===== config.mk =====
export PLATFORM = asap7
export DESIGN_NAME = ov5642_dvp_capture
export DESIGN_NICKNAME = d
export VERILOG_FILES = /design/src/rtl/ov5642_dvp_capture.sv
export SDC_FILE = /design/constraint.sdc
export NUM_CORES = 1
export LEC_CHECK = 0
export CAP_MARGIN = 30
export CORE_ASPECT_RATIO = 1.1
export CORE_MARGIN = 1.2
export CORE_UTILIZATION = 35
export CORNER = BC
export DETAILED_ROUTE_END_ITERATION = 10
export DONT_BUFFER_PORTS = 1
export GPL_TIMING_DRIVEN = 1
export SLEW_MARGIN = 20
export SYNTH_ARGS = -nofsm -noshare
export SYNTH_HDL_FRONTEND = slang
export SYNTH_SLANG_ARGS = --single-unit

===== constraint.sdc =====
# times in ps, capacitances in fF
create_clock -name pclk -period 330 [get_ports pclk]
set_clock_uncertainty 20 [all_clocks]
set_input_delay 16.5 -clock pclk [delete_from_list [all_inputs] [get_ports pclk]]
set_output_delay 16.5 -clock pclk [all_outputs]
set_load 2 [all_outputs]

===== src/rtl/ov5642_dvp_capture.sv =====
// OV5642 DVP capture: registers the sensor bus, frames bytes between vsync pulses and
// emits them as an AXIS byte stream with tlast on the final byte, plus frame statistics.
module ov5642_dvp_capture #(
   parameter logic VSYNC_ACTIVE_HIGH = 1'b1,
   parameter logic HREF_ACTIVE_HIGH  = 1'b1
) (
   input  logic        pclk,
   input  logic        rst_n,
   input  logic        vsync,
   input  logic        href,
   input  logic [7:0]  d,
   input  logic        capture_en,
   input  logic        err_clr,
   output logic [7:0]  m_tdata,
   output logic        m_tvalid,
   output logic        m_tlast,
   output logic [15:0] frame_count,
   output logic [11:0] line_count,
   output logic [12:0] line_bytes,
   output logic        err_len,
   output logic        err_empty,
   output logic [1:0]  state_dbg
);

   // Stream handshake: m_tvalid is high for exactly one cycle per captured byte and there
   // is no tready; the consumer must accept every beat in the cycle it is presented.

   typedef enum logic [1:0] {
      SYNC   = 2'd0,
      IDLE   = 2'd1,
      ACTIVE = 2'd2
   } state_t;

   localparam logic [12:0] BYTE_MAX = 13'h1FFF;
   localparam logic [11:0] LINE_MAX = 12'hFFF;

   state_t      state;
   state_t      state_nx;

   logic        vs_norm;
   logic        hr_norm;
   logic        vs_s1;
   logic        vs_s2;
   logic        hr_s1;
   logic        hr_s2;
   logic [7:0]  d_s1;

   logic        vs_edge;
   logic        hr_rise;
   logic        hr_fall;
   logic        byte_ok;

   logic        capture;
   logic        flush;
   logic        empty_end;
   logic        line_end;
   logic        line_start;
   logic        len_set;
   logic        empty_set;

   logic [7:0]  hold_data;
   logic        hold_full;
   logic [12:0] byte_cnt;
   logic [12:0] ref_len;
   logic [11:0] line_cnt;

   assign vs_norm = VSYNC_ACTIVE_HIGH ? vsync : ~vsync;
   assign hr_norm = HREF_ACTIVE_HIGH  ? href  : ~href;

   // Everything downstream sees only the registered, polarity-normalised bus.
   always_ff @(posedge pclk or negedge rst_n) begin
      if (!rst_n) begin
         vs_s1 <= 1'b0;
         vs_s2 <= 1'b0;
         hr_s1 <= 1'b0;
         hr_s2 <= 1'b0;
         d_s1  <= 8'd0;
      end else begin
         vs_s1 <= vs_norm;
         vs_s2 <= vs_s1;
         hr_s1 <= hr_norm;
         hr_s2 <= hr_s1;
         d_s1  <= d;
      end
   end

   assign vs_edge = vs_s1 & ~vs_s2;
   assign hr_rise = hr_s1 & ~hr_s2;
   assign hr_fall = ~hr_s1 & hr_s2;
   assign byte_ok = hr_s1 & ~vs_s1;

   always_ff @(posedge pclk or negedge rst_n) begin
      if (!rst_n) begin
         state <= SYNC;
      end else begin
         state <= state_nx;
      end
   end

   always_comb begin
      state_nx  = state;
      capture   = 1'b0;
      flush     = 1'b0;
      empty_end = 1'b0;
      line_end  = 1'b0;
      case (state)
         SYNC: begin
            if (vs_edge && capture_en) begin
               state_nx = IDLE;
            end
         end
         IDLE: begin
            if (vs_edge) begin
               empty_end = 1'b1;
               if (!capture_en) begin
                  state_nx = SYNC;
               end
            end else if (byte_ok) begin
               capture  = 1'b1;
               state_nx = ACTIVE;
            end
         end
         ACTIVE: begin
            if (vs_edge) begin
               flush    = 1'b1;
               state_nx = capture_en ? IDLE : SYNC;
            end else begin
               capture  = byte_ok;
               line_end = hr_fall;
            end
         end
         default: begin
            state_nx = SYNC;
         end
      endcase
   end

   // The first byte of a frame may arrive mid-href, so it also starts a fresh line count.
   assign line_start = hr_rise | (state == IDLE);
   assign len_set    = line_end && (line_cnt != 12'd0) && (byte_cnt != ref_len);
   assign empty_set  = empty_end | (flush & ~hold_full);

   always_ff @(posedge pclk or negedge rst_n) begin
      if (!rst_n) begin
         m_tdata     <= 8'd0;
         m_tvalid    <= 1'b0;
         m_tlast     <= 1'b0;
         hold_data   <= 8'd0;
         hold_full   <= 1'b0;
         byte_cnt    <= 13'd0;
         ref_len     <= 13'd0;
         line_cnt    <= 12'd0;
         frame_count <= 16'd0;
         line_count  <= 12'd0;
         line_bytes  <= 13'd0;
         err_len     <= 1'b0;
         err_empty   <= 1'b0;
      end else begin
         m_tvalid <= 1'b0;
         m_tlast  <= 1'b0;

         if (capture) begin
            if (hold_full) begin
               m_tdata  <= hold_data;
               m_tvalid <= 1'b1;
            end
            hold_data <= d_s1;
            hold_full <= 1'b1;
            if (line_start) begin
               byte_cnt <= 13'd1;
            end else if (byte_cnt != BYTE_MAX) begin
               byte_cnt <= byte_cnt + 13'd1;
            end
         end

         if (line_end) begin
            line_bytes <= byte_cnt;
            if (line_cnt == 12'd0) begin
               ref_len <= byte_cnt;
            end
            if (line_cnt != LINE_MAX) begin
               line_cnt <= line_cnt + 12'd1;
            end
         end

         // The held byte is the true last byte of the frame once vsync arrives.
         if (flush && hold_full) begin
            m_tdata     <= hold_data;
            m_tvalid    <= 1'b1;
            m_tlast     <= 1'b1;
            hold_full   <= 1'b0;
            frame_count <= frame_count + 16'd1;
            line_count  <= line_cnt;
         end

         if (vs_edge) begin
            line_cnt <= 12'd0;
         end

         err_len   <= len_set   | (err_len   & ~err_clr);
         err_empty <= empty_set | (err_empty & ~err_clr);
      end
   end

   assign state_dbg = state;

endmodule


===== asap7_excerpts/config.mk =====
# Some lines of asap7/config.mk
# A value set with ?= is a default, which the design's own settings replace.
export DONT_USE_CELLS          = *x1p*_ASAP7* *xp*_ASAP7*
export DONT_USE_CELLS          += SDF* ICG*
export IO_PLACER_H             ?= M4
export IO_PLACER_V             ?= M5
export MIN_ROUTING_LAYER       ?= M2
export MIN_CLK_ROUTING_LAYER   ?= M4
export MAX_ROUTING_LAYER       ?= M7

===== asap7_excerpts/tech.lef =====
# Some lines of asap7/lef/asap7_tech_1x_201209.lef
LAYER M2
  TYPE ROUTING ;
  DIRECTION HORIZONTAL ;
  WIDTH 0.018 ;
  PITCH 0.045 0.036 ;
END M2
LAYER M3
  TYPE ROUTING ;
  DIRECTION VERTICAL ;
  PITCH 0.036 ;
  WIDTH 0.018 ;
END M3
LAYER M4
  TYPE ROUTING ;
  DIRECTION HORIZONTAL ;
  PITCH 0.048 ;
  WIDTH 0.024 ;
END M4
LAYER M5
  TYPE ROUTING ;
  DIRECTION VERTICAL ;
  PITCH 0.048 ;
  WIDTH 0.024 ;
END M5
LAYER M6
  TYPE ROUTING ;
  DIRECTION HORIZONTAL ;
  PITCH 0.064 ;
  WIDTH 0.032 ;
END M6
LAYER M7
  TYPE ROUTING ;
  DIRECTION VERTICAL ;
  PITCH 0.064 ;
  WIDTH 0.032 ;
  TYPE ROUTING ;
  DIRECTION VERTICAL ;
END M7
# Some lines of asap7/lef/asap7sc7p5t_28_R_1x_220121a.lef
SITE asap7sc7p5t
  CLASS CORE ;
  SIZE 0.054 BY 0.270 ;
END asap7sc7p5t

===== asap7_excerpts/setRC.tcl =====
# Some lines of asap7/setRC.tcl
# kohm/um and fF/um, for estimates until the routed wires are extracted.
set_layer_rc -layer M2 -resistance 4.62311E-02 -capacitance 1.84542E-01
set_layer_rc -layer M3 -resistance 3.63251E-02 -capacitance 1.53955E-01
set_layer_rc -layer M4 -resistance 2.03083E-02 -capacitance 1.89434E-01
set_layer_rc -layer M5 -resistance 1.93005E-02 -capacitance 1.71593E-01
set_layer_rc -layer M6 -resistance 1.18619E-02 -capacitance 1.76146E-01
set_layer_rc -layer M7 -resistance 1.25311E-02 -capacitance 1.47030E-01
set_wire_rc -signal -resistance 3.23151E-02 -capacitance 1.73323E-01
set_wire_rc -clock -resistance 5.13971E-02 -capacitance 1.44549E-01

===== asap7_excerpts/cells.lib =====
/* Excerpt of the cell library that the flow read, with its values unchanged. Cells: for some kinds
   of gate, the type with the most instances after synthesis of run 1. It also covers part of the
   worst setup path after synthesis of run 1. Some of that path's arcs have their delay table, with
   only the index points near the path's slews and loads. Of an arc's conditions, only those that
   set its delay on the path are kept. Units and nominal conditions, the same in each file, are
   given once. Other cells, attributes and tables are omitted. */
/* asap7/lib/NLDM/asap7sc7p5t_INVBUF_RVT_FF_nldm_220122.lib.gz */
library (asap7sc7p5t_INVBUF_RVT_FF_nldm_211120) {
  delay_model : table_lookup;
  capacitive_load_unit (1,ff);
  leakage_power_unit : "1pW";
  time_unit : "1ps";
  voltage_unit : "1V";
  nom_temperature : 0;
  nom_voltage : 0.77;
  operating_conditions (PVT_0P77V_0C) {
    process : 1;
    temperature : 0;
    voltage : 0.77;
  }
  lu_table_template (delay_template_7x7_x1) {
    variable_1 : input_net_transition;
    variable_2 : total_output_net_capacitance;
  }
  cell (BUFx12f_ASAP7_75t_R) {
    area : 0.26244;
    pin (Y) {
      direction : output;
      function : "A";
      timing () {
        related_pin : "A";
        timing_sense : positive_unate;
        timing_type : combinational;
        cell_fall (delay_template_7x7_x1) {
          index_1 ("20, 40, 80");
          index_2 ("5.76, 11.52");
          values ( \
            "16.8647, 18.6264", \
            "21.2243, 23.0763", \
            "27.3667, 29.3252" \
          );
        }
      }
    }
    pin (A) {
      direction : input;
      capacitance : 2.60175;
    }
  }
  cell (BUFx6f_ASAP7_75t_R) {
    area : 0.1458;
    pin (Y) {
      direction : output;
      function : "A";
      timing () {
        related_pin : "A";
        timing_sense : positive_unate;
        timing_type : combinational;
        cell_fall (delay_template_7x7_x1) {
          index_1 ("5, 10, 20");
          index_2 ("5.76, 11.52, 23.04");
          values ( \
            "13.293, 16.0337, 20.8956", \
            "14.9841, 17.745, 22.5971", \
            "18.0847, 20.795, 25.6444" \
          );
        }
      }
    }
    pin (A) {
      direction : input;
      capacitance : 1.33316;
    }
  }
  cell (INVx1_ASAP7_75t_R) {
    area : 0.04374;
    leakage_power () {
      value : 32.6162;
    }
    pin (Y) {
      direction : output;
      function : "!A";
    }
    pin (A) {
      direction : input;
      capacitance : 0.683716;
    }
  }
}
/* asap7/lib/NLDM/asap7sc7p5t_OA_RVT_FF_nldm_211120.lib.gz */
library (asap7sc7p5t_OA_RVT_FF_nldm_211120) {
  lu_table_template (delay_template_7x7_x1) {
    variable_1 : input_net_transition;
    variable_2 : total_output_net_capacitance;
  }
  cell (OA21x2_ASAP7_75t_R) {
    area : 0.10206;
    leakage_power () {
      value : 118.393;
    }
    pin (Y) {
      direction : output;
      function : "(A1 * B) + (A2 * B)";
      timing () {
        related_pin : "B";
        timing_sense : positive_unate;
        timing_type : combinational;
        when : "(A1 * A2)";
        cell_fall (delay_template_7x7_x1) {
          index_1 ("5, 10");
          index_2 ("1.44, 2.88, 5.76");
          values ( \
            "12.4677, 14.5516, 18.2006", \
            "14.1352, 16.1933, 19.8461" \
          );
        }
      }
    }
    pin (A1) {
      direction : input;
      capacitance : 0.618357;
    }
    pin (A2) {
      direction : input;
      capacitance : 0.64849;
    }
    pin (B) {
      direction : input;
      capacitance : 0.636321;
    }
  }
}
/* asap7/lib/NLDM/asap7sc7p5t_SIMPLE_RVT_FF_nldm_211120.lib.gz */
library (asap7sc7p5t_SIMPLE_RVT_FF_nldm_250407) {
  lu_table_template (delay_template_7x7) {
    variable_1 : input_net_transition;
    variable_2 : total_output_net_capacitance;
  }
  cell (AND2x2_ASAP7_75t_R) {
    area : 0.08748;
    cell_leakage_power : 91.3895;
    leakage_power () {
      value : 91.3895;
    }
    pin (Y) {
      direction : output;
      function : "(A * B)";
    }
    pin (A) {
      direction : input;
      capacitance : 0.565527;
    }
    pin (B) {
      direction : input;
      capacitance : 0.577011;
    }
  }
  cell (NAND2x1_ASAP7_75t_R) {
    area : 0.08748;
    cell_leakage_power : 73.0228;
    leakage_power () {
      value : 73.0228;
    }
    pin (Y) {
      direction : output;
      function : "(!A) + (!B)";
    }
    pin (A) {
      direction : input;
      capacitance : 1.07898;
    }
    pin (B) {
      direction : input;
      capacitance : 1.08055;
    }
  }
  cell (OR4x2_ASAP7_75t_R) {
    area : 0.11664;
    pin (Y) {
      direction : output;
      function : "(A) + (B) + (C) + (D)";
      timing () {
        related_pin : "C";
        timing_sense : positive_unate;
        timing_type : combinational;
        cell_fall (delay_template_7x7) {
          index_1 ("20, 40");
          index_2 ("2.88, 5.76");
          values ( \
            "37.0467, 42.2917", \
            "40.4303, 45.6838" \
          );
        }
      }
    }
    pin (A) {
      direction : input;
      capacitance : 0.656953;
    }
    pin (B) {
      direction : input;
      capacitance : 0.61397;
    }
    pin (C) {
      direction : input;
      capacitance : 0.611683;
    }
    pin (D) {
      direction : input;
      capacitance : 0.629715;
    }
  }
  cell (OR5x1_ASAP7_75t_R) {
    area : 0.11664;
    pin (Y) {
      direction : output;
      function : "(A) + (B) + (C) + (D) + (E)";
      timing () {
        related_pin : "D";
        timing_sense : positive_unate;
        timing_type : combinational;
        cell_fall (delay_template_7x7) {
          index_1 ("5, 10");
          index_2 ("1.44, 2.88, 5.76");
          values ( \
            "34.1902, 39.3472, 47.8413", \
            "35.1254, 40.2692, 48.7728" \
          );
        }
      }
    }
    pin (A) {
      direction : input;
      capacitance : 0.56734;
    }
    pin (B) {
      direction : input;
      capacitance : 0.522478;
    }
    pin (C) {
      direction : input;
      capacitance : 0.520474;
    }
    pin (D) {
      direction : input;
      capacitance : 0.52088;
    }
    pin (E) {
      direction : input;
      capacitance : 0.561649;
    }
  }
}
/* asap7/lib/NLDM/asap7sc7p5t_SEQ_RVT_FF_nldm_220123.lib */
library (asap7sc7p5t_SEQ_RVT_FF_nldm_220123) {
  lu_table_template (delay_template_7x7) {
    variable_1 : input_net_transition;
    variable_2 : total_output_net_capacitance;
  }
  cell (DFFASRHQNx1_ASAP7_75t_R) {
    area : 0.37908;
    leakage_power () {
      value : 190.671;
    }
    pin (QN) {
      direction : output;
      function : "IQN";
      timing () {
        related_pin : "CLK";
        timing_sense : non_unate;
        timing_type : rising_edge;
        cell_fall (delay_template_7x7) {
          index_1 ("5, 10");
          index_2 ("0.72, 1.44");
          values ( \
            "36.5224, 40.4407", \
            "38.0546, 41.9779" \
          );
        }
      }
    }
    pin (CLK) {
      direction : input;
      capacitance : 0.503152;
    }
    pin (D) {
      direction : input;
      capacitance : 0.623429;
    }
    pin (RESETN) {
      direction : input;
      capacitance : 0.802909;
    }
    pin (SETN) {
      direction : input;
      capacitance : 1.16446;
    }
    ff (IQN,IQNN) {
      clear : "!SETN";
      clocked_on : "CLK";
      next_state : "!D";
      preset : "!RESETN";
    }
  }
}

Yosys cells after proc, flatten, opt, wreduce, memory -nomap -nowiden
Cells that the tools add are included.
{ "word_totals": {"ff_bits": 114, "word_cells": 95, "output_inout_bits": 55, "inputBits": 14} }
{ "op_classes": {"eq_ne": 9, "add_sub_neg": 3, "n_reduce_logical": 17, "bitwise_logic": 17, "mux": 30} }
{ "op_table": {"columns": ["operator", "count"], "rows": [
  ["12-bit 2-to-1 mux", 3],
  ["13-bit 2-to-1 mux", 2],
  ["8-bit 2-to-1 mux", 3],
  ["16-bit by 1-bit adder with 16-bit output, second input constant", 1],
  ["1-bit 2-to-1 mux", 15],
  ["13-bit by 1-bit adder with 13-bit output, second input constant", 1],
  ["13-bit inequality test", 1],
  ["13-bit inequality test, second input constant", 1],
  ["12-bit by 1-bit adder with 12-bit output, second input constant", 1],
  ["12-bit zero test", 1],
  ["12-bit inequality test, second input constant", 1],
  ["12-bit nonzero test", 1],
  ["2-bit 2-to-1 mux", 5],
  ["2-bit nonzero test", 5],
  ["2-bit AND reduction", 4],
  ["1-bit AND", 7],
  ["3-bit inequality test, second input constant", 2],
  ["1-bit inverter", 6],
  ["2-bit one-hot mux with 3 select lines", 1],
  ["1-bit logical AND", 4],
  ["2-bit inequality test, second input constant", 2],
  ["1-bit bitwise OR", 4],
  ["4-bit AND reduction", 1],
  ["2-bit by 1-bit equality test with 1-bit output, second input constant", 1],
  ["other kinds (3)", 3]
]} }

Logic depth before layout (Yosys ltp)
Gate-level depths: netlist of run 1.
{ "logic_depth": {"depth_word": 7, "ltp_mapped": 8, "ltp_nobuf": 5} }

Least setup slack after synthesis of run 1
OpenSTA, ideal clock, no wires.
{ "synth_timing": {"kind": "reg2reg", "from": "register byte_cnt[3]", "to": "register byte_cnt[1]", "setup_slack_ps": 84.7, "setup_time_ps": 15.4, "period_less_slack_ps": 245.3, "required_time_ps": 294.6, "path_buffers": 2, "arrival_time_ps": 209.9, "stages_incl_launch_ff": 8, "cell_sequence": "DFFASRHQNx1 -> BUFx6f -> OR5x1 -> OR4x2 -> OA31x2 -> BUFx12f -> OA21x2 -> OAI22x1"} }
{ "synth_between": {"elab_chain_cells": 3} }
{ "synth_lines": {"columns": ["element", "line_no", "text"], "rows": [
  ["start: declaration", "63", "logic [12:0] byte_cnt;"],
  ["start signal: assignment", "172", "byte_cnt <= byte_cnt + 13'd1;"],
  ["13-bit inequality test", "171", "end else if (byte_cnt != BYTE_MAX) begin"],
  ["2-bit nonzero test (no source line)", null, null],
  ["2-bit AND reduction (no source line)", null, null]
]} }
Every way passes these cells.
A chain may end at the register's enable or synchronous reset.

Final worst setup path of run 1
{ "layout_timing": {"from": "register byte_cnt[3]", "to": "register byte_cnt[0]"} }
The elaborated chain is that of the path after synthesis.

Use of the excerpt's cells after synthesis of run 1
{ "synth_cell_usage": {"columns": ["cell", "count", "total_area_um2"], "rows": [
  ["DFFASRHQNx1", 114, 43.215],
  ["INVx1", 82, 3.587],
  ["OA21x2", 40, 4.082],
  ["AND2x2", 34, 2.974],
  ["NAND2x1", 30, 2.624],
  ["OR5x1", 7, 0.816],
  ["BUFx6f", 3, 0.437],
  ["OR4x2", 3, 0.350],
  ["BUFx12f", 1, 0.262],
  ["other types (34)", 199, 22.541],
  ["total", 513, 80.890]
]} }

Worst setup path after synthesis of run 1, arc by arc
OpenSTA, ideal clock, no wires.
{ "synth_launch": {"kind": "reg2reg", "launch_clock_arrival_ps": 0.0} }
{ "synth_path_arcs": {"columns": ["cell", "arc", "edge_in_out", "input_transition_ps", "fanout", "output_load_fF", "arc_delay_ps", "t_out_ps"], "rows": [
  ["DFFASRHQNx1", "CLK->QN", "rise->fall", 0.0, 1, 1.33, 38.3, 38.3],
  ["BUFx6f", "A->Y", "fall->fall", 18.3, 7, 5.93, 17.6, 56.0],
  ["OR5x1", "D->Y", "fall->fall", 8.7, 4, 3.49, 41.8, 97.8],
  ["OR4x2", "C->Y", "fall->fall", 25.7, 6, 4.21, 40.4, 138.2],
  ["OA31x2", "A2->Y", "fall->fall", 19.5, 7, 7.82, 29.4, 167.6],
  ["BUFx12f", "A->Y", "fall->fall", 25.5, 10, 10.45, 19.5, 187.1],
  ["OA21x2", "B->Y", "fall->fall", 9.4, 1, 1.10, 13.4, 200.5],
  ["OAI22x1", "B1->Y", "fall->rise", 7.4, 1, 0.62, 9.4, 209.9]
]} }
{ "synth_capture": {"arrival_time_ps": 209.9, "required_time_ps": 294.6, "setup_slack_ps": 84.7} }

==> flow_summary_export.csv, run 1 <==
group,metric,value,unit
clock_tree,cts-root-buf,"BUFx4",
synthesis,ys_types,43,
cells_and_area,diodes,0,
die,start_util,35.8,%
setup_path,required,356,ps
routing,drt_pass1_iterations,4,
cells_and_area,synthToLayoutAreaGrowth,22.6,%
setup_path,start_kind,"flip-flop",
global_routing,grt_max_degree,115,
global_routing,grt_usage,6.39,%
sta,rsz0062_at_grt,"no",
die,die-width,16.9,µm
power,intPower,1.25,mW
die,core,226,µm²
cells_and_area,drive_gt1_share,35.2,%
routing,antenna_left,0,
place,postPlaceCellArea,87.6,µm²
cells_and_area,final-seq-area,43.2,µm²
place,routabilityCongestion,0.519,
synthesis,synth.avg_cell_area,0.158,µm²
die,ios,69,
synthesis,netlist_instances,513,
setup_path,crit_type,"flip-flop to flip-flop",
min_path,min_from,"err_clr",
global_routing,grt_pass1_wl,2560,µm
power,power.share.combinational,25.2,%
power,leakage,47.4,nW
power,power.share.clock,34.0,%
global_routing,first_global_vias,5052,
synthesis,synth-main-ff-cell,"DFFASRHQNx1",
place,place_inst,724,
clock_tree,cts.reportedPaths.clkPinSlew,10,ps
sta,finalSetupTns,0,ps
routing,dr.first_iter.drc_count,92,
routing,drt-vias-per-instance,6.37,
clock_tree,cts_tree,"done",
sta,fin_crit,277,ps
routing,drc,0,
clock_tree,clk_latency,61,ps
synthesis,ys.warnings.count,1,
clock_tree,cts_num_sinks,114,
global_routing,grt-ovfl-total,0,
sta,maxSlewHeadroom,36.7,%
clock_tree,cts.path.max_buffers,2,
routing,vias,5357,
power,pwr_density_cell,18100,nW/µm²
power,ir_drop,0.00436,V
setup_path,cp.arrival,303,ps
place,numPortBuffers,0,
die,die_area,310,µm²
cells_and_area,fin_nets,727,
job,maxCapViolCount,0,
clock_tree,htreeDepth,4,
synthesis,async_flop_share,100,%
synthesis,ys_seq_area_share,53.4,%
cells_and_area,fill_cells,1086,
cells_and_area,design_area,99.1,µm²
clock_tree,cts_setup_buffers,0,
sta,min_period_over_period,83.9,%
synthesis,syn_area,80.9,µm²
sta,hold-worst-slack,1.77,ps
sta,hold_viol_final,0,
setup_path,reg2reg_from,"byte_cnt[3]$_DFFE_PN0P_",
sta,worst_pin_slew,203,ps
synthesis,ys_seq_elements,114,
cells_and_area,fin_cells,841,
place,dp_hpwl,1070,µm
setup_path,crit_start,"byte_cnt[3]$_DFFE_PN0P_",
sta,max_freq,3610,MHz
die,die_y,18.3,µm
power,seq_power_share,40.8,%
setup_path,endpoint_kind,"flip-flop",
min_path,hold_path_class,"input pin to flip-flop",
status,status,"complete, no violations",
sta,setup_violations,0,
routing,wirelength,1570,µm
power,p_sw,0.549,mW
cells_and_area,multiInputGateArea,31.5,µm²
setup_path,r2r_slack,53,ps
sta,slew_viol_final,0,
power,power.share.switching,30.6,%
setup_path,worstPathMaxFanout,16,
routing,wl_per_cell,1.86,µm
power,fin_total_pwr,1.79,mW
clock_tree,numCtsBuffers,17,
die,row_count,58,
-- Yosys cell counts, types with 5 or more instances --
cell type    instances  area [µm²]
AOI21x1             27        3.15
OR4x1               16        1.63
OAI22x1              5       0.729
AND3x1               9       0.787
AO32x1               5       0.583
AND4x1               7       0.714
OA21x2              40        4.08
NOR2x1               5       0.437
OR5x1                7       0.816
INVx1               82        3.59
BUFx2               14        1.02
XOR2x2              14        2.25
AND2x2              34        2.97
BUFx3                5       0.437
OR2x2                8       0.700
OAI21x1              9        1.05
NAND2x1             30        2.62
OR3x1               19        1.66
DFFASRHQNx1        114        43.2
XNOR2x2             14        2.25
AO21x1              10       0.875
-- worst paths after layout --
path	end	depth (start not counted)
max reg2reg	byte_cnt[0]$_DFFE_PN0P_	5
min	err_len$_DFF_PN0_	7
min reg2reg	ref_len[8]$_DFFE_PN0P_	1
min in group asynchronous	ref_len[2]$_DFFE_PN0P_	7
max	byte_cnt[0]$_DFFE_PN0P_	5
max in group asynchronous	frame_count[1]$_DFFE_PN0P_	7
-- power by group through the flow --
stage	Sequential (mW)	Combinational (mW)	Clock, mW
3_3_place_gp	0.739	0.419	0
6_report	0.731	0.452	0.611
3_5_place_dp	0.741	0.423	0
2_1_floorplan	0.719	0.405	0
5_1_grt	0.741	0.480	0.639
4_1_cts	0.732	0.459	0.620
-- layout by cell type, fill, tap and decap left out, types with 6 or more instances in the layout --
master and n:
AND2x2 34, AND3x1 9, AND4x1 7, AO21x1 10
AOI21x1 27, BUFx10 17, BUFx2 85, BUFx3 6
BUFx8 7, DFFASRHQNx1 114, INVx1 82, NAND2x1 30
OA21x2 40, OAI21x1 9, OR2x2 8, OR3x1 19
OR4x1 16, OR5x1 7, TIEHIx1 114, XNOR2x2 14
XOR2x2 14
-- flip-flops by register name (all words and copies together), names as in the netlist --
signal / flops
frame_count: 16
m_tvalid: 1
d_s1: 8
err_len: 1
hold_data: 8
line_count: 12
hr_s2: 1
hold_full: 1
vs_s1: 1
vs_s2: 1
line_cnt: 12
m_tlast: 1
line_bytes: 13
byte_cnt: 13
err_empty: 1
state_dbg: 2
m_tdata: 8
hr_s1: 1
ref_len: 13
-- metrics by stage --
stage / util (%) / setup slack [ps]
detailed placement: 38.8 / 57.8
global route: 43.9 / 45.2
CTS: 43.8 / 54.6
floorplan: - / 84.7
global placement: 38.7 / 60.8
finish: 43.9 / 53.1
-- area by class of cell --
| type | count | area share, % |
|---|---|---|
| flip-flops and latches | 114 | 43.6 |
| multi-input cells | 288 | 31.7 |
| repair buffers | 93 | 7.26 |
| tie cells | 114 | 5.03 |
| clock buffers | 24 | 4.59 |
| inverters | 85 | 3.79 |
| well taps | 116 | 3.41 |
| clock inverters | 7 | 0.574 |
-- cells by family after synthesis --
family,Yosys count,share of synthesized area [%]
AOI/OAI and AO/OA,105,14.7
buffers and inverters,110,7.61
xor gates and xnor gates,31,6.20
DFF,114,53.4
other,1,0.0541
and+or+nand+nor,152,18.0
-- timing repair --
item / CTS / global route
endpoints found under the hold margin: 127 / 9
hold buffers: 84 / 2
endpoints found under the setup margin: 0 / 0
-- worst max-delay path, cell delays in order (launching register included) --
cell,delay [ps]
DFFASRHQNx1,60
OR5x1,49
OR4x2,42
OA31x2,41
NAND2x2,26
OA21x2,20
-- routing by layer --
layer,track usage [%],part of all wire (%),vias up,wire [µm]
M7,0,0,-,0
M6,0,0,0,0
M5,1.78,2.9,0,46
M4,2.20,7.8,60,123
M3,13.1,51,273,807
M2,14.2,38,3058,590
M1,-,-,1966,-
No activity file was read; power rests on OpenSTA's default activity.
==> inputs of run 2 (changes only) <==
==> constraint.sdc (replaced) <==
# times in ps, capacitances in fF
create_clock -name pclk -period 290 [get_ports pclk]
set_clock_uncertainty 20 [all_clocks]
set_input_delay 14.5 -clock pclk [delete_from_list [all_inputs] [get_ports pclk]]
set_output_delay 14.5 -clock pclk [all_outputs]
set_load 2 [all_outputs]
==> run 2 against run 1 <==
The flow now finishes with violations (max-slew violations). Maximum frequency grew 4.3%. Highest routed layer unchanged. Setup slack got worse by 29 ps. Hold slack got worse by 0.49 ps. Final area rose by 0.38%. Critical path type unchanged. Register-to-register slack got worse by 29 ps.
==> flow_summary_export.csv, run 2 (synthesized netlist as in run 1, its figures left out) <==
group,metric,value,unit
setup_path,reg2reg_from,"byte_cnt[4]$_DFFE_PN0P_",
clock_tree,cts_num_sinks,114,
routing,wirelength,1610,µm
sta,max_freq,3770,MHz
die,die_y,18.3,µm
setup_path,cpPeakStageDelay,52,ps
power,fin_total_pwr,2.02,mW
place,post-place-ws,28.0,ps
sta,hold_viol_final,0,
routing,drt-vias-per-instance,6.29,
die,ios,69,
setup_path,cp.arrival,294,ps
routing,vias,5354,
cells_and_area,fin_nets,736,
cells_and_area,design_area,99.5,µm²
global_routing,grt_pass1_wl,2610,µm
setup_path,endpoint_kind,"flip-flop",
setup_path,crit_type,"flip-flop to flip-flop",
die,die-width,16.9,µm
global_routing,grt-ovfl-total,0,
clock_tree,htreeDepth,4,
sta,slew_viol_final,56,
sta,fin_crit,265,ps
sta,rsz0062_at_grt,"no",
clock_tree,clk_latency,61,ps
sta,setup_violations,0,
die,start_util,35.8,%
sta,hold-worst-slack,1.28,ps
place,place_inst,733,
clock_tree,cts.reportedPaths.clkPinSlew,11,ps
routing,antenna_left,0,
power,ir_drop,0.00514,V
clock_tree,numCtsBuffers,17,
cells_and_area,final_core_util,44.1,%
cells_and_area,mostFrequentLayoutCells,"114 x DFFASRHQNx1, 114 x TIEHIx1, 84 x BUFx2, 82 x INVx1, 40 x OA21x2",
power,leakage,47.9,nW
setup_path,start_kind,"flip-flop",
sta,min_period_over_period,91.5,%
setup_path,required,318,ps
clock_tree,cts.path.max_buffers,2,
place,postPlaceCellArea,88.2,µm²
routing,wl_per_cell,1.89,µm
cells_and_area,diodes,0,
place,dp_hpwl,1110,µm
setup_path,crit_chain,"OR5x1, OR4x2, OA31x2, NAND2x2, OA21x2",
routing,drc,0,
sta,worst_pin_slew,396,ps
routing,drt_pass1_iterations,3,
sta,finalSetupTns,0,ps
clock_tree,cts_tree,"done",
cells_and_area,regMostFlops,"frame_count",
cells_and_area,synthToLayoutAreaGrowth,23.0,%
setup_path,crit_start,"byte_cnt[4]$_DFFE_PN0P_",
status,status,"finished, violations left",
min_path,hold_path_class,"input pin to async pin",
power,pwr_density_cell,20300,nW/µm²
clock_tree,cts-root-buf,"BUFx4",
sta,maxSlewHeadroom,-23.8,%
job,maxCapViolCount,0,
setup_path,slowest_stage,"DFFASRHQNx1",
cells_and_area,fin_cells,851,
cells_and_area,largest_reg_flops,16,
die,core,226,µm²
global_routing,grt_max_degree,115,
routing,dr.first_iter.drc_count,135,
cells_and_area,drive_gt1_share,36.1,%
setup_path,worstPathMaxFanout,16,
status,violations,"max-slew violations",
sta,setup_slack,24.6,ps
place,numPortBuffers,0,
cells_and_area,fill_cells,1108,
die,die_area,310,µm²
die,row_count,58,
global_routing,first_global_vias,5117,
global_routing,grt_usage,6.52,%
place,routabilityCongestion,0.540,
-- run 2: final timing paths --
check | endpoint | slack, ps | cells past startpoint
worst max-delay path | byte_cnt[0]$_DFFE_PN0P_ | 25 | 5
worst min-delay path | line_bytes[9]$_DFFE_PN0P_ | 1 | 6
worst max register to register | byte_cnt[0]$_DFFE_PN0P_ | 25 | 5
worst min register to register | ref_len[6]$_DFFE_PN0P_ | 21 | 1
max in group asynchronous | state_dbg[0]$_DFFE_PN0P_ | 124 | 6
min in group pclk | vs_s1$_DFF_PN0_ | 4 | 7
-- run 2: layout make-up --
cell class / instances / area (µm²) / share of cell area, %
tie: 114 / 4.99 / 5.01
multi-input combinational: 288 / 31.5 / 31.6
timing repair buffer: 102 / 7.87 / 7.91
clock buffer: 18 / 3.54 / 3.56
clock inverter: 14 / 1.28 / 1.29
sequential: 114 / 43.2 / 43.4
inverter: 85 / 3.76 / 3.78
tap: 116 / 3.38 / 3.40
-- run 2: where the power goes --
part	switching [mW]	internal (mW)
registers	0.101	0.719
logic	0.273	0.262
clock network	0.290	0.372
total	0.665	1.35
-- run 2: routing by layer --
layer	global-route usage [%]	routed length [µm]	vias up
M7	0	0	-
M6	0	0	0
M5	2.02	53	0
M4	2.31	120	57
M3	13.5	843	263
M2	14.1	595	3050
M1	-	-	1984
-- run 2: timing repair --
action	CTS	global route
setup buffers	0	0
hold endpoints to repair	127	0
hold buffers	86	0
-- run 2: worst max-delay path: cells and delay by family (launching register included) --
kind	cells	cell delay, ps
and+or+nand+nor	3	116
DFF	1	52
AOI/OAI and AO/OA	2	61
==> inputs of run 3 (changes only) <==
--- a/config.mk
+++ b/config.mk
@@ -5,6 +5,7 @@
 export SDC_FILE = /design/constraint.sdc
 export NUM_CORES = 1
 export LEC_CHECK = 0
+export ABC_AREA = 1
 export CAP_MARGIN = 30
 export CORE_ASPECT_RATIO = 1.1
 export CORE_MARGIN = 1.2
==> run 3 against run 2 <==
The flow finishes with violations (negative hold slack). Synthesized area up 7.4%. Die area up 6.4%. Final area up 6.6%. Sequential power fell by 21%. Core utilization decreased by 0.29 points. Non-clock buffer count increased by 5. Clock power up 6.6%.
==> flow_summary_export.csv, run 3 <==
group,metric,value,unit
status,status,"finished, violations left",
status,violations,"negative hold slack",
synthesis,ys_seq_area_share,49.7,%
setup_path,cpPeakStageDelay,52,ps
synthesis,synthTopCellsByCount,"114 x DFFASRHQNx1, 92 x INVx1, 72 x NOR2x1",
clock_tree,cts.path.max_buffers,2,
sta,slew_viol_final,0,
cells_and_area,regMostFlops,"frame_count",
cells_and_area,drive_gt1_share,25.3,%
synthesis,ys_types,33,
power,ir_drop,0.00640,V
sta,rsz0062_at_grt,"no",
die,ios,69,
synthesis,synth-main-ff-cell,"DFFASRHQNx1",
sta,maxSlewHeadroom,34.5,%
global_routing,grt_pass1_wl,2640,µm
power,pwr_density_cell,18300,nW/µm²
synthesis,ys_seq_elements,114,
setup_path,crit_chain,"INVx3, NAND2x1, AO21x1, INVx3, OAI21x1, INVx5, NAND2x1, OAI21x1",
setup_path,cp.arrival,283,ps
global_routing,grt-ovfl-total,0,
clock_tree,cts_tree,"done",
sta,worst_pin_slew,210,ps
sta,max_freq,3860,MHz
setup_path,ff2ff_path_depth,8,
die,die-width,17.4,µm
sta,hold_viol_final,1,
routing,wl_m2,627,µm
cells_and_area,final_core_util,43.8,%
setup_path,slowest_stage,"DFFASRHQNx1",
synthesis,synth_area_leaders,"DFFASRHQNx1 50%, NOR2x1 7.2%, NAND2x1 7.0%",
die,core,242,µm²
min_path,hold_path_class,"input pin to async pin",
cells_and_area,fill_cells,1196,
sta,setup_slack,31.2,ps
cells_and_area,final-seq-area,43.2,µm²
clock_tree,numCtsBuffers,17,
routing,drc,0,
synthesis,netlist_instances,596,
sta,setup_violations,0,
clock_tree,cts_setup_buffers,0,
cells_and_area,fin_nets,819,
place,routabilityCongestion,0.549,
die,row_count,60,
global_routing,grt_usage,6.06,%
synthesis,synth.top_cell.area_share,49.7,%
synthesis,async_flop_share,100,%
place,dp_hpwl,1090,µm
routing,drt_pass1_iterations,3,
cells_and_area,synthToLayoutAreaGrowth,22.1,%
synthesis,yosysTopAreaCell,"DFFASRHQNx1",
cells_and_area,largest_reg_flops,16,
synthesis,synthMostInstantiatedCell,"DFFASRHQNx1",
clock_tree,cts-root-buf,"BUFx4",
power,leakage,50.0,nW
cells_and_area,diodes,0,
setup_path,endpoint_kind,"flip-flop",
clock_tree,cts_num_sinks,114,
synthesis,synth.avg_cell_area,0.146,µm²
routing,antenna_left,0,
global_routing,first_global_vias,5369,
clock_tree,clk_latency,61,ps
cells_and_area,mostFrequentLayoutCells,"114 x DFFASRHQNx1, 114 x TIEHIx1, 92 x INVx1, 92 x BUFx2, 72 x NOR2x1",
sta,min_period_over_period,89.3,%
routing,wl_per_cell,1.69,µm
routing,m4_length,119,µm
setup_path,required,314,ps
setup_path,crit_type,"flip-flop to flip-flop",
clock_tree,htreeDepth,4,
routing,drt-vias-per-instance,5.87,
die,die_y,18.9,µm
die,die_area,330,µm²
place,place_inst,815,
job,maxCapViolCount,0,
setup_path,start_kind,"flip-flop",
synthesis,syn_area,86.9,µm²
cells_and_area,fin_cells,938,
global_routing,grt_max_degree,115,
clock_tree,cts.reportedPaths.clkPinSlew,11,ps
sta,fin_crit,259,ps
routing,vias,5504,
routing,wirelength,1590,µm
cells_and_area,multiInputGateArea,36.6,µm²
routing,dr.first_iter.drc_count,105,
sta,finalSetupTns,0,ps
place,post-place-ws,36.8,ps
place,numPortBuffers,0,
setup_path,worstPathMaxFanout,10,
sta,hold-worst-slack,-1.43,ps
routing,route.m3.wl,800,µm
synthesis,ys.warnings.count,1,
die,start_util,35.9,%
[run 3: changes by cell type in the layout (fill, tap and decap cells not counted), sizes merged, moves of 7 or more]
cell,change
OR2,-9
OAI21,+13
NAND2,+43
AND2,-19
XOR2,+9
BUF,+12
OR3,-10
NOR2,+70
OR5,-7
OA21,-35
OR4,-19
AO21,+47
[run 3: path summary, 6_finish.rpt]
check                                    startpoint                       end  slack [ps]
hold reg to reg                   d_s1[0]$_DFF_PN0_  hold_data[0]$_DFFE_PN0P_          13
min in group pclk                              d[3]         d_s1[3]$_DFF_PN0_           4
setup / recovery           state_dbg[1]$_DFFE_PN0P_   byte_cnt[4]$_DFFE_PN0P_          31
setup reg to reg           state_dbg[1]$_DFFE_PN0P_   byte_cnt[4]$_DFFE_PN0P_          31
max in group asynchronous                     rst_n    ref_len[8]$_DFFE_PN0P_         175
hold / removal                                rst_n         m_tlast$_DFF_PN0_          -1
[run 3: cell families (layout without fill, tap and decap cells)]
| logic type | after synthesis | after routing | synth area share [%] |
|---|---|---|---|
| AO/OA/AOI/OAI | 113 | 113 | 13.6 |
| XOR/XNOR | 34 | 34 | 6.29 |
| buffers and inverters | 128 | 237 | 8.17 |
| flip-flops | 114 | 114 | 49.7 |
| other | 1 | 114 | 0.0503 |
| AND/OR/NAND/NOR | 206 | 206 | 22.2 |
[run 3: timing repair]
action,CTS,global route
hold endpoints to repair,128,0
hold buffers,91,0
setup endpoints to repair,0,0
[run 3: routing by layer]
layer,vias up,global-route usage [%],part of all wire (%)
M1,2143,-,-
M4,40,2.08,7.5
M2,3095,13.6,39
M3,224,12.4,50
M5,2,1.52,2.6
M7,-,0,0
M6,0,0,0
[run 3: report_power, final]
part           leakage [nW]  internal (mW)  switching (mW)
Clock                  4.70          0.450           0.256
Sequential             12.1          0.569          0.0789
Combinational          33.2          0.237           0.351
[run 3: worst max-delay path, delay by kind of cell (launching register included)]
family / cells / cell delay (ps)
buffers and inverters: 3 / 59
flip-flops: 1 / 52
AO/OA/AOI/OAI: 3 / 74
AND/OR/NAND/NOR: 2 / 29
[run 3: area by class of cell]
type	count	share of cell area [%]
Sequential cell	114	40.7
Multi-Input combinational cell	353	34.4
Timing Repair Buffer	107	7.76
Tie cell	114	4.70
Clock buffer	25	4.37
Inverter	98	4.19
Tap cell	120	3.30
Clock inverter	7	0.508
[run 3: metrics by stage]
stage	area (µm²)	power (mW)
3_3_place_gp	94.1	1.19
4_1_cts	106	1.96
2_1_floorplan	91.9	1.15
6_report	106	1.94
3_5_place_dp	94.1	1.20
5_1_grt	106	2.01
